`src/rtl/led_drv_pkg.sv`:
```
// Shared types and elaboration-time helpers for the LED event driver.
package led_drv_pkg;

  // Per-channel sequencer states.
  typedef enum logic [1:0] {
    IDLE = 2'd0,
    ON   = 2'd1,
    OFF  = 2'd2
  } ch_state_t;

  // Width of a blink count and of the remaining-blinks counter.
  localparam int BLINK_W = 3;

  // Tick timers are never narrower than this.
  localparam int MIN_TIMER_W = 8;

  // Clock cycles per timing tick.
  function automatic int calc_div(input int clk_hz, input int tick_hz);
    return clk_hz / tick_hz;
  endfunction

  // Timer width able to hold the longest phase length, at least MIN_TIMER_W.
  function automatic int calc_timer_w(input int hold_ticks, input int blink_ticks);
    int longest;
    int need;
    longest = (hold_ticks > blink_ticks) ? hold_ticks : blink_ticks;
    need    = $clog2(longest + 1);
    return (need > MIN_TIMER_W) ? need : MIN_TIMER_W;
  endfunction

endpackage

```
`src/rtl/led_stretch_channel.sv`:
```
// One LED channel: turns an event pulse into a stretched pulse or a counted
// blink burst, queues one further event, and flags events it had to drop.
module led_stretch_channel
  import led_drv_pkg::*;
#(
  parameter int HOLD_TICKS  = 50,
  parameter int BLINK_TICKS = 100,
  parameter int TIMER_W     = calc_timer_w(HOLD_TICKS, BLINK_TICKS)
) (
  input  logic               clk,
  input  logic               rst_n,
  input  logic               tick,
  input  logic               event_i,
  input  logic [BLINK_W-1:0] blinks_i,
  input  logic               level_i,
  input  logic               clr_i,
  output logic               led_o,
  output logic               busy_o,
  output logic               overrun_o
);

  ch_state_t            state, state_n;
  logic [TIMER_W-1:0]   timer, timer_n;
  logic [BLINK_W-1:0]   rem, rem_n;
  logic                 pend_v, pend_v_n;
  logic [BLINK_W-1:0]   pend_cnt, pend_cnt_n;
  logic                 led_q, led_n;
  logic                 ovr_q;
  logic                 ovr_set;
  logic                 seq_end;
  logic                 do_start;
  logic [BLINK_W-1:0]   start_cnt;

  // Next-state, timer, pending-buffer and LED decode for this channel.
  always_comb begin
    // NOTE: every signal gets a default before any branch so no path can
    // leave it unassigned and infer a latch.
    state_n    = state;
    timer_n    = timer;
    rem_n      = rem;
    pend_v_n   = pend_v;
    pend_cnt_n = pend_cnt;
    ovr_set    = 1'b0;
    seq_end    = 1'b0;
    do_start   = 1'b0;
    start_cnt  = blinks_i;
    led_n      = 1'b0;

    case (state)
      IDLE: begin
        if (event_i) do_start = 1'b1;
      end
      ON: begin
        if (tick) begin
          if (timer == TIMER_W'(1)) begin
            if (rem == '0) begin
              seq_end = 1'b1;
            end else begin
              state_n = OFF;
              timer_n = TIMER_W'(BLINK_TICKS);
            end
          end else begin
            timer_n = timer - TIMER_W'(1);
          end
        end
      end
      OFF: begin
        if (tick) begin
          if (timer == TIMER_W'(1)) begin
            rem_n = rem - BLINK_W'(1);
            if (rem != BLINK_W'(1)) begin
              state_n = ON;
              timer_n = TIMER_W'(BLINK_TICKS);
            end else begin
              seq_end = 1'b1;
            end
          end else begin
            timer_n = timer - TIMER_W'(1);
          end
        end
      end
      default: state_n = IDLE;
    endcase

    // A finishing sequence hands over to the pending entry, or to an event
    // arriving in the same cycle, without passing through IDLE.
    if (seq_end) begin
      if (pend_v) begin
        do_start  = 1'b1;
        start_cnt = pend_cnt;
        pend_v_n  = event_i;
        if (event_i) pend_cnt_n = blinks_i;
      end else if (event_i) begin
        do_start = 1'b1;
      end else begin
        state_n = IDLE;
      end
    end else if ((state != IDLE) && event_i) begin
      if (!pend_v) begin
        pend_v_n   = 1'b1;
        pend_cnt_n = blinks_i;
      end else begin
        ovr_set = 1'b1;
      end
    end

    if (do_start) begin
      state_n = ON;
      rem_n   = start_cnt;
      timer_n = (start_cnt == '0) ? TIMER_W'(HOLD_TICKS) : TIMER_W'(BLINK_TICKS);
    end

    // LED follows the state being entered, so an event lights it one edge later.
    if (state_n == ON)        led_n = 1'b1;
    else if (state_n == OFF)  led_n = 1'b0;
    else                      led_n = level_i;
  end

  // State, timers, pending entry, LED and sticky overrun registers.
  always_ff @(posedge clk or negedge rst_n) begin
    if (!rst_n) begin
      // Reset drops any running or pending sequence so nothing resumes.
      state    <= IDLE;
      timer    <= '0;
      rem      <= '0;
      pend_v   <= 1'b0;
      pend_cnt <= '0;
      led_q    <= 1'b0;
      ovr_q    <= 1'b0;
    end else begin
      // NOTE: sequential state uses non-blocking assignments so every register
      // samples the pre-edge values regardless of statement order.
      state    <= state_n;
      timer    <= timer_n;
      rem      <= rem_n;
      pend_v   <= pend_v_n;
      pend_cnt <= pend_cnt_n;
      led_q    <= led_n;
      if (ovr_set)     ovr_q <= 1'b1;
      else if (clr_i)  ovr_q <= 1'b0;
    end
  end

  assign led_o     = led_q;
  assign busy_o    = (state != IDLE);
  assign overrun_o = ovr_q;

endmodule

```
`src/rtl/led_event_driver.sv`:
```
// LED event driver: shared tick prescaler feeding NUM_CH independent
// pulse-stretch / blink channels.
module led_event_driver
  import led_drv_pkg::*;
#(
  parameter int CLK_HZ      = 100_000_000,
  parameter int TICK_HZ     = 1000,
  parameter int NUM_CH      = 4,
  parameter int HOLD_TICKS  = 50,
  parameter int BLINK_TICKS = 100
) (
  input  logic                      clk,
  input  logic                      rst_n,
  input  logic [NUM_CH-1:0]         event_i,
  input  logic [BLINK_W*NUM_CH-1:0] blinks_i,
  input  logic [NUM_CH-1:0]         level_i,
  input  logic                      clr_i,
  output logic [NUM_CH-1:0]         led_o,
  output logic [NUM_CH-1:0]         busy_o,
  output logic [NUM_CH-1:0]         overrun_o
);

  localparam int DIV     = calc_div(CLK_HZ, TICK_HZ);
  localparam int CNT_W   = (DIV > 2) ? $clog2(DIV) : 1;
  localparam int TIMER_W = calc_timer_w(HOLD_TICKS, BLINK_TICKS);

  logic [CNT_W-1:0] presc_cnt;
  logic             tick;

  // Tick is high in the last cycle of each DIV-cycle period.
  assign tick = (presc_cnt == CNT_W'(DIV - 1));

  // Free-running prescaler 0..DIV-1.
  always_ff @(posedge clk or negedge rst_n) begin
    if (!rst_n)     presc_cnt <= '0;
    else if (tick)  presc_cnt <= '0;
    else            presc_cnt <= presc_cnt + CNT_W'(1);
  end

  for (genvar g = 0; g < NUM_CH; g++) begin : g_ch
    led_stretch_channel #(
      .HOLD_TICKS  (HOLD_TICKS),
      .BLINK_TICKS (BLINK_TICKS),
      .TIMER_W     (TIMER_W)
    ) u_ch (
      .clk       (clk),
      .rst_n     (rst_n),
      .tick      (tick),
      .event_i   (event_i[g]),
      .blinks_i  (blinks_i[g*BLINK_W +: BLINK_W]),
      .level_i   (level_i[g]),
      .clr_i     (clr_i),
      .led_o     (led_o[g]),
      .busy_o    (busy_o[g]),
      .overrun_o (overrun_o[g])
    );
  end

endmodule

```
`config.mk`:
```
export PLATFORM = asap7
export DESIGN_NAME = led_event_driver
export DESIGN_NICKNAME = d
export VERILOG_FILES = /design/src/rtl/led_drv_pkg.sv /design/src/rtl/led_stretch_channel.sv /design/src/rtl/led_event_driver.sv
export SDC_FILE = /design/constraint.sdc
export NUM_CORES = 1
export LEC_CHECK = 0
export BUFFER_PORTS_ARGS = -buffer_cell BUFx2_ASAP7_75t_R
export CAP_MARGIN = 5
export CORE_ASPECT_RATIO = 1.2
export CORE_MARGIN = 2
export CORE_UTILIZATION = 40
export CORNER = WC
export DETAILED_ROUTE_END_ITERATION = 8
export PLACE_DENSITY = 0.56
export SYNTH_ARGS = -nofsm -noshare
export SYNTH_HDL_FRONTEND = slang
export SYNTH_SLANG_ARGS = --single-unit
```
`constraint.sdc`:
```
# times in ps, capacitances in fF
create_clock -name clk -period 700 [get_ports clk]
set_input_delay 175 -clock clk [delete_from_list [all_inputs] [get_ports clk]]
set_output_delay 175 -clock clk [all_outputs]
set_load 5 [all_outputs]
```
==> impl_metrics.csv, run 1 <==
group,metric,value,unit
setup_path,end_kind,"flop",
synth,yosysWarnings,1,
routing,dr.pass1.iters,4,
timing,worst_slew_pin_slew,241,ps
synth,synthArstFlopShare,100,%
cells_and_area,drive_gt1_share,25.1,%
setup_path,worstPathRequired,769,ps
floorplanning,start_util,41.3,%
global_routing,grt_first_pass_wirelength,2.92,mm
cells_and_area,area_delta_synth_final,10.8,%
clock_network,cts_buffers,9,
power,leakage,1020,nW
clock_network,clock_latency,99,ps
placement,numPortBuffers,34,
timing,hold-worst-slack,82.1,ps
global_routing,grt_pass1_vias,5925,
routing,dr.first_iter.drc_count,191,
timing,fin_worst_skew,9.43,ps
routing,vias,6387,
cells_and_area,nets,793,
placement,place_congestion,0.575,
clock_network,h-tree-depth,3,
synth,yosys_register_bits,93,
setup_path,critical_path_class,"flop to flop",
floorplanning,rows,59,
routing,final_antenna_net_count,0,
timing,slew_violations,0,
run,drv_cap,0,
global_routing,grt.total_usage,6.16,%
global_routing,grt_max_degree,62,
placement,dp_hpwl,1.36,mm
power,ir_drop,1.04,mV
setup_path,arrival,698,ps
floorplanning,die_w,17.6,um
synth,syn_area,88.8,um^2
timing,fin_crit,629,ps
floorplanning,core-area,215,um^2
setup_path,crit_path_start_kind,"flop",
run_status,status,"finished, final reports clean",
synth,synth_xor_xnor_area_share,7.05,%
timing,rsz0062_at_grt,"false",
clock_network,clockBufferDepth,2,
timing,setup_viol,0,
clock_network,root_buffer,"BUFx4",
floorplanning,die-area,358,um^2
timing,hold_violations,0,
clock_network,hold_buffers,0,
synth,synth.distinct_cells,30,
setup_path,path_max_fanout,12,
clock_network,cts_resized,0,
timing,fmax,1590,MHz
synth,synth_comb_area_leader,"simple AND/OR/NAND/NOR gates",
synth,synth_simple_gate_area_share,25.8,%
synth,synth_adder_area_share,0,%
synth,synthCells,660,
routing,avgViaCountPerCell,7.16,
synth,synth_area_per_cell,0.134,um^2
floorplanning,fp.dieH,20.3,um
routing,wirelength,1.82,mm
floorplanning,io_pins,35,
routing,drc,0,
clock_network,clk_pin_slew_worst_paths,42,ps
clock_network,cts_tree,"done",
synth,synth-main-ff-cell,"DFFASRHQNx1",
synth,synth-compound-area-share,20.7,%
power,total_power,0.284,mW
global_routing,grt_overflow,0,
clock_network,clock_sinks,93,
timing,slew_headroom,24.8,%
cells_and_area,antennaDiodeCount,0,
power,cellPowerDensity,2890,nW/um^2
clock_network,postCtsSetupBuffers,0,
timing,tns,0,ps
synth,yosysSeqAreaShare,39.7,%
timing,period_share,89.9,%
min_path,holdCritPathClass,"flop to flop",
routing,drt-wirelength-per-cell,2.04,um
[cell usage after synthesis (20+ instances only)]
| cell type | instances | area, um^2 |
|---|---|---|
| DFFASRHQNx1 | 93 | 35.3 |
| OR3x1 | 23 | 2.01 |
| AOI21x1 | 22 | 2.57 |
| XNOR2x2 | 28 | 4.49 |
| AND2x2 | 46 | 4.02 |
| NOR2x1 | 20 | 1.75 |
| AO21x1 | 54 | 4.72 |
| AND4x1 | 20 | 2.04 |
| NAND2x1 | 46 | 4.02 |
| INVx1 | 79 | 3.46 |
| OA21x2 | 21 | 2.14 |
| BUFx2 | 34 | 2.48 |
| OA211x2 | 21 | 2.45 |
| AND3x1 | 58 | 5.07 |
[layout by cell type (no fill, tap or decap), types with 11 or more instances in the layout]
master | Yosys | layout
AND2x2 | 46 | 46
AND3x1 | 58 | 58
AND4x1 | 20 | 20
AO21x1 | 54 | 54
AOI21x1 | 22 | 22
BUFx2 | 34 | 39
DFFASRHQNx1 | 93 | 93
INVx1 | 79 | 79
NAND2x1 | 46 | 46
NOR2x1 | 20 | 20
OA211x2 | 21 | 21
OA21x2 | 21 | 21
OAI21x1 | 17 | 17
OR3x1 | 23 | 23
TIEHIx1 | 1 | 93
XNOR2x2 | 28 | 28
XOR2x2 | 11 | 11
[registers in the layout, indices dropped and copies added, names as in the netlist]
register,cells
g_ch.u_ch.state,8
g_ch.u_ch.timer,32
g_ch.u_ch.rem,12
g_ch.u_ch.overrun_o,4
g_ch.u_ch.led_o,4
presc_cnt,17
g_ch.u_ch.pend_v,4
g_ch.u_ch.pend_cnt,12
[cell type report]
class                   instances  area (um^2)
clock buffers                  10         1.12
clock inverters                 5        0.423
fillers                      1114          117
inverters                      79         3.46
multi-input cells             453         47.5
flip-flops and latches         93         35.3
well taps                     118         3.44
tie cells                      93         4.07
repair buffers                 41         3.03
[power by group]
group	switching, mW	internal [mW]	total (mW)
registers	0.0185	0.114	0.132
clock network	0.0434	0.0258	0.0692
logic	0.0390	0.0431	0.0828
total	0.101	0.182	0.284
[layer usage]
layer	wire length, um	global-route usage (%)
M5	45	1.51
M2	712	13.6
M6	0	0
M7	0	0
M4	104	1.34
M3	954	13.3
[cell families (layout without fill, tap and decap cells)]
family	Yosys count	after routing
and+or+nand+nor	248	248
xor gates and xnor gates	39	39
other	1	93
AOI/OAI and AO/OA	166	166
buffers and inverters	113	135
DFF	93	93
[path summary, 6_finish.rpt]
kind                                                    startpoint                            endpoint  slack, ps  depth (start not counted)
min in group asynchronous                                    rst_n   g_ch[2].u_ch.timer[1]$_DFFE_PN0P_        110                          1
worst min-delay path            g_ch[0].u_ch.overrun_o$_DFFE_PN0P_  g_ch[0].u_ch.overrun_o$_DFFE_PN0P_         82                          1
worst min register to register  g_ch[0].u_ch.overrun_o$_DFFE_PN0P_  g_ch[0].u_ch.overrun_o$_DFFE_PN0P_         82                          1
max in group asynchronous                                    rst_n  g_ch[2].u_ch.overrun_o$_DFFE_PN0P_        411                          2
worst max register to register              presc_cnt[0]$_DFF_PN0_   g_ch[3].u_ch.timer[1]$_DFFE_PN0P_         71                          7
worst max-delay path                        presc_cnt[0]$_DFF_PN0_   g_ch[3].u_ch.timer[1]$_DFFE_PN0P_         71                          7
[stage by stage]
| stage | setup WS, ps | instances | util [%] | instance area (um^2) |
|---|---|---|---|---|
| floorplan | 122 | 752 | - | 92.8 |
| global placement | 99.6 | 877 | 45.0 | 96.8 |
| detailed placement | 84.1 | 877 | 45.0 | 96.8 |
| CTS | 78.5 | 892 | 45.7 | 98.3 |
| global route | 55.2 | 892 | 45.7 | 98.3 |
| finish | 71.0 | 892 | 45.7 | 98.3 |
[critical path: stages (launching register included)]
cell and delay (ps):
DFFASRHQNx1 129, OR4x1 82, NOR2x1 31, AND4x1 120
AND4x1 100, OA21x2 51, OA211x2 54, AO21x1 31
(Power assumes the default switching activity.)
==> run 2: changes to the inputs <==
- BUFFER_PORTS_ARGS: -buffer_cell BUFx2_ASAP7_75t_R -> not set
- DONT_BUFFER_PORTS: not set -> 1
- PLACE_DENSITY: 0.56 -> 0.55
==> impl_metrics.csv, run 2 (same netlist as run 1, synthesis figures left out) <==
group,metric,value,unit
clock_network,clock_sinks,93,
timing,rsz0062_at_grt,"false",
power,cellPowerDensity,2890,nW/um^2
routing,drc,0,
timing,fmax,1610,MHz
global_routing,grt.total_usage,6.00,%
timing,fin_crit,623,ps
floorplanning,start_util,41.3,%
clock_network,clockBufferDepth,2,
floorplanning,fp.dieH,20.3,um
setup_path,end_kind,"flop",
cells_and_area,antennaDiodeCount,0,
setup_path,cp_top_family,"simple AND/OR/NAND/NOR gates",
timing,fin_worst_skew,8.34,ps
timing,tns,0,ps
cells_and_area,fin_cells,854,
clock_network,cts_resized,0,
timing,slew_headroom,51.6,%
floorplanning,io_pins,35,
routing,avgViaCountPerCell,7.13,
cells_and_area,largest_reg_flops,32,
routing,final_antenna_net_count,0,
routing,vias,6086,
placement,numPortBuffers,0,
clock_network,hold_buffers,0,
clock_network,cts_tree,"done",
global_routing,grt_first_pass_wirelength,2.81,mm
setup_path,path_max_fanout,11,
routing,wl_m4,104,um
setup_path,crit_chain,"OR4x1 > OR2x2 > NOR3x1 > BUFx2 > AO21x1 > OAI21x1 > NAND2x1 > OA211x2",
routing,dr.pass1.iters,4,
setup_path,cp_slowest_cell,"DFFASRHQNx1",
setup_path,path_buf_inv,1,
global_routing,grt_pass1_vias,5735,
timing,period_share,89.0,%
floorplanning,rows,59,
routing,dr.first_iter.drc_count,238,
timing,hold_violations,0,
global_routing,grt_max_degree,94,
timing,slew_violations,0,
setup_path,critical_path_class,"flop to flop",
setup_path,arrival,693,ps
timing,worst_slew_pin_slew,155,ps
floorplanning,core-area,215,um^2
routing,wirelength,1.76,mm
run_status,status,"finished, final reports clean",
clock_network,cts_buffers,9,
cells_and_area,nets,755,
power,leakage,974,nW
clock_network,clk_pin_slew_worst_paths,40,ps
setup_path,crit_path_start_kind,"flop",
floorplanning,die_w,17.6,um
cells_and_area,area_delta_synth_final,7.64,%
global_routing,grt_overflow,0,
clock_network,h-tree-depth,3,
placement,place_congestion,0.570,
clock_network,postCtsSetupBuffers,0,
placement,dp.cells,839,
cells_and_area,drive_gt1_share,21.2,%
min_path,holdCritPathClass,"primary input to asynchronous set/reset pin",
cells_and_area,finish.utilization,44.4,%
cells_and_area,final_cell_mix,"DFFASRHQNx1 (93), TIEHIx1 (93), INVx1 (79)",
routing,drt-m2-wl,669,um
routing,drt-wirelength-per-cell,2.06,um
clock_network,root_buffer,"BUFx4",
cells_and_area,largest-register,"g_ch.u_ch.timer",
routing,wl_m3,926,um
power,ir_drop,0.796,mV
setup_path,cpPeakStageDelay,127,ps
run,drv_cap,0,
timing,setup_viol,0,
placement,dp_hpwl,1.31,mm
clock_network,clock_latency,97,ps
cells_and_area,largest_registers,"g_ch.u_ch.timer: 32 flops, presc_cnt: 17 flops",
floorplanning,die-area,358,um^2
setup_path,worstPathRequired,770,ps
run 2: where the power goes:
group          switching [mW]  total [mW]  internal [mW]
clock network          0.0392      0.0686         0.0293
logic                  0.0341      0.0754         0.0405
registers              0.0181       0.132          0.114
total                  0.0915       0.276          0.183
run 2: layout make-up:
| type | count | area, um^2 |
|---|---|---|
| clock inverters | 1 | 0.0729 |
| repair buffers | 3 | 0.233 |
| fillers | 1139 | 120 |
| multi-input cells | 453 | 47.5 |
| flip-flops and latches | 93 | 35.3 |
| tie cells | 93 | 4.07 |
| clock buffers | 14 | 1.49 |
| inverters | 79 | 3.46 |
| well taps | 118 | 3.44 |
run 2: path summary, 6_finish.rpt:
kind | startpoint | endpoint | slack [ps] | cells after the start
min in group clk | clr_i | g_ch[0].u_ch.overrun_o$_DFFE_PN0P_ | 59 | 1
max in group asynchronous | rst_n | presc_cnt[10]$_DFF_PN0_ | 611 | 0
hold / removal | rst_n | g_ch[2].u_ch.timer[7]$_DFFE_PN0P_ | 42 | 0
hold reg to reg | g_ch[0].u_ch.overrun_o$_DFFE_PN0P_ | g_ch[0].u_ch.overrun_o$_DFFE_PN0P_ | 81 | 1
setup reg to reg | presc_cnt[0]$_DFF_PN0_ | g_ch[0].u_ch.timer[2]$_DFFE_PN0P_ | 77 | 8
setup / recovery | presc_cnt[0]$_DFF_PN0_ | g_ch[0].u_ch.timer[2]$_DFFE_PN0P_ | 77 | 8
run 2: routing by layer:
metal / GRT usage, % / vias to the layer above / share of wire, %
M1: - / 2336 / -
M2: 13.0 / 3484 / 38
M3: 12.7 / 220 / 53
M4: 1.35 / 46 / 5.9
M5: 2.08 / 0 / 3.5
M6: 0 / 0 / 0
M7: 0 / - / 0
run 2: per-stage QoR:
stage          power (mW)  hold WS [ps]  setup slack (ps)  area [um^2]
3_5_place_dp        0.210          82.7              82.0         94.0
3_3_place_gp        0.209          82.2              97.5         94.0
6_report            0.276          42.0              77.3         95.5
5_1_grt             0.287          30.7              49.1         95.5
2_1_floorplan       0.205          79.0               122         92.8
4_1_cts             0.278          38.2              78.9         95.5
run 2: worst register-to-register path, stage by stage, from the launching register on:
cell and delay [ps]:
DFFASRHQNx1 127, OR4x1 82, OR2x2 48, NOR3x1 61, BUFx2 80, AO21x1 57, OAI21x1 57, NAND2x1 41
OA211x2 45
==> run 3: changes to the inputs <==
- ABC_AREA: not set -> 1
==> impl_metrics.csv, run 3 <==
group,metric,value,unit
run_status,status,"finished, final reports clean",
global_routing,grt_max_degree,94,
routing,vias,7272,
timing,worst_slew_pin_slew,198,ps
timing,setup_viol,0,
routing,final_antenna_net_count,0,
placement,numPortBuffers,0,
clock_network,root_buffer,"BUFx4",
synth,yosysSeqAreaShare,31.6,%
timing,slew_headroom,38.0,%
run,drv_cap,0,
setup_path,path_max_fanout,16,
synth,synth_top_cell_by_area,"DFFASRHQNx1",
setup_path,end_kind,"flop",
clock_network,h-tree-depth,3,
cells_and_area,final_common_cell,"NOR2x1",
synth,yosysWarnings,1,
clock_network,clk_pin_slew_worst_paths,43,ps
routing,drt-wirelength-per-cell,1.87,um
floorplanning,start_util,40.7,%
synth,synth-compound-area-share,20.6,%
power,leakage,1110,nW
cells_and_area,largest-register,"g_ch.u_ch.timer",
cells_and_area,largest_registers,"g_ch.u_ch.timer: 32 flops, presc_cnt: 17 flops",
placement,dp_hpwl,1.65,mm
floorplanning,rows,67,
synth,synth-main-ff-cell,"DFFASRHQNx1",
timing,period_share,91.2,%
clock_network,postCtsSetupBuffers,0,
synth,synth.distinct_cells,32,
setup_path,worstPathRequired,769,ps
power,seqPwrFrac,38.2,%
timing,slew_violations,0,
clock_network,cts_tree,"done",
setup_path,critical_path_class,"flop to flop",
synth,synth_top_area_share,31.6,%
timing,hold_violations,0,
global_routing,grt_pass1_vias,6841,
global_routing,grt.total_usage,6.09,%
synth,synth_simple_gate_area_share,35.0,%
floorplanning,core-area,274,um^2
floorplanning,die_w,19.3,um
synth,synth_most_common_cell,"NOR2x1",
floorplanning,io_pins,35,
cells_and_area,antennaDiodeCount,0,
routing,drc,0,
setup_path,arrival,708,ps
synth,synth_area_per_cell,0.123,um^2
setup_path,crit_path_start_kind,"flop",
power,p_sw_share,40.7,%
power,p_clk_share,17.6,%
cells_and_area,fillCellCount,1539,
routing,wirelength,2.10,mm
synth,synthTopCellsByArea,"DFFASRHQNx1 (32%), NOR2x1 (11%), NAND2x1 (9.1%)",
timing,fin_worst_skew,7.28,ps
routing,dr.first_iter.drc_count,111,
routing,wl_m3,1.07,mm
synth,synth.top_cells.by_count,"NOR2x1 (145), INVx1 (128), NAND2x1 (116), DFFASRHQNx1 (93), OAI21x1 (72)",
floorplanning,die-area,430,um^2
cells_and_area,drive_gt1_share,13.3,%
synth,synthCells,911,
floorplanning,fp.dieH,22.3,um
synth,synthArstFlopShare,100,%
clock_network,cts_buffers,9,
timing,tns,0,ps
synth,synth_xor_xnor_area_share,4.88,%
clock_network,cts_resized,0,
synth,synth_adder_area_share,0,%
timing,fmax,1570,MHz
clock_network,clock_latency,98,ps
routing,dr.pass1.iters,2,
cells_and_area,fin_area,120,um^2
power,ir_drop,1.24,mV
placement,place_congestion,0.565,
cells_and_area,largest_reg_flops,32,
routing,wl_m4,96,um
synth,yosys_register_bits,93,
cells_and_area,fin_cells,1127,
timing,fin_crit,639,ps
min_path,holdCritPathClass,"primary input to asynchronous set/reset pin",
power,power_switching,0.184,mW
routing,avgViaCountPerCell,6.45,
power,cellPowerDensity,3780,nW/um^2
placement,dp.cells,1112,
clock_network,hold_buffers,0,
synth,syn_area,112,um^2
routing,drt-m2-wl,854,um
cells_and_area,finish.utilization,43.6,%
clock_network,clockBufferDepth,2,
cells_and_area,nets,1012,
global_routing,grt_first_pass_wirelength,3.45,mm
cells_and_area,final_cell_mix,"NOR2x1 (145), INVx1 (128), NAND2x1 (116)",
cells_and_area,area_delta_synth_final,7.09,%
power,p_comb_share,44.2,%
timing,rsz0062_at_grt,"false",
placement,place_area,118,um^2
power,p_int,0.267,mW
synth,synth_comb_area_leader,"simple AND/OR/NAND/NOR gates",
global_routing,grt_overflow,0,
clock_network,clock_sinks,93,
[run 3: final cells by class]
type	instances	area [um^2]	area share (%)
multi-input cells	644	67.6	56.5
well taps	134	3.91	3.27
clock inverters	2	0.146	0.122
flip-flops and latches	93	35.3	29.5
tie cells	93	4.07	3.40
clock buffers	13	1.71	1.43
repair buffers	10	0.729	0.609
inverters	138	6.27	5.24
[run 3: stage by stage]
| step | worst slack [ps] | hold WS (ps) | total power, mW |
|---|---|---|---|
| 6_report | 61.5 | 41.8 | 0.452 |
| 3_5_place_dp | 65.3 | 83.1 | 0.376 |
| 4_1_cts | 59.7 | 36.0 | 0.456 |
| 3_3_place_gp | 74.8 | 81.9 | 0.376 |
| 5_1_grt | 33.8 | 30.7 | 0.473 |
| 2_1_floorplan | 134 | 79.3 | 0.364 |
[run 3: critical path, stage by stage (launching register included)]
cell,delay [ps]
DFFASRHQNx1,107
NOR2x1,44
NAND2x2,41
INVx1,45
NAND3x2,96
NOR2x2,72
OAI21x1,66
NAND2x2,58
INVx5,27
AOI21x1,24
AOI21x1,20
[run 3: path summary, 6_finish.rpt]
check / startpoint / endpoint / slack, ps / cells after the start
setup / recovery: presc_cnt[0]$_DFF_PN0_ / g_ch[2].u_ch.timer[4]$_DFFE_PN0P_ / 61 / 10
hold / removal: rst_n / g_ch[0].u_ch.pend_cnt[2]$_DFFE_PN0P_ / 42 / 0
setup reg to reg: presc_cnt[0]$_DFF_PN0_ / g_ch[2].u_ch.timer[4]$_DFFE_PN0P_ / 61 / 10
hold reg to reg: presc_cnt[0]$_DFF_PN0_ / presc_cnt[0]$_DFF_PN0_ / 83 / 0
max in group asynchronous: rst_n / g_ch[3].u_ch.rem[2]$_DFFE_PN0P_ / 620 / 0
min in group clk: level_i[3] / g_ch[3].u_ch.led_o$_DFF_PN0_ / 71 / 2
[run 3: cells by family after synthesis]
group	Yosys count
and+or+nand+nor	398
AOI/OAI and AO/OA	212
buffers and inverters	173
DFF	93
xor gates and xnor gates	34
other	1
[run 3: power groups by stage]
stage	Sequential [mW]	Combinational, mW	Clock, mW
finish	0.172	0.200	0.0795
global route	0.175	0.212	0.0862
CTS	0.173	0.201	0.0823
detailed placement	0.176	0.200	0
global placement	0.176	0.200	0
floorplan	0.164	0.200	0
[run 3: routing by layer]
layer	track usage, %	share of wire, %	up-vias
M1	-	-	2948
M2	13.7	41	4089
M3	12.5	51	182
M4	1.31	4.6	51
M5	2.07	3.9	2
M6	0	0	0
M7	0	0	-
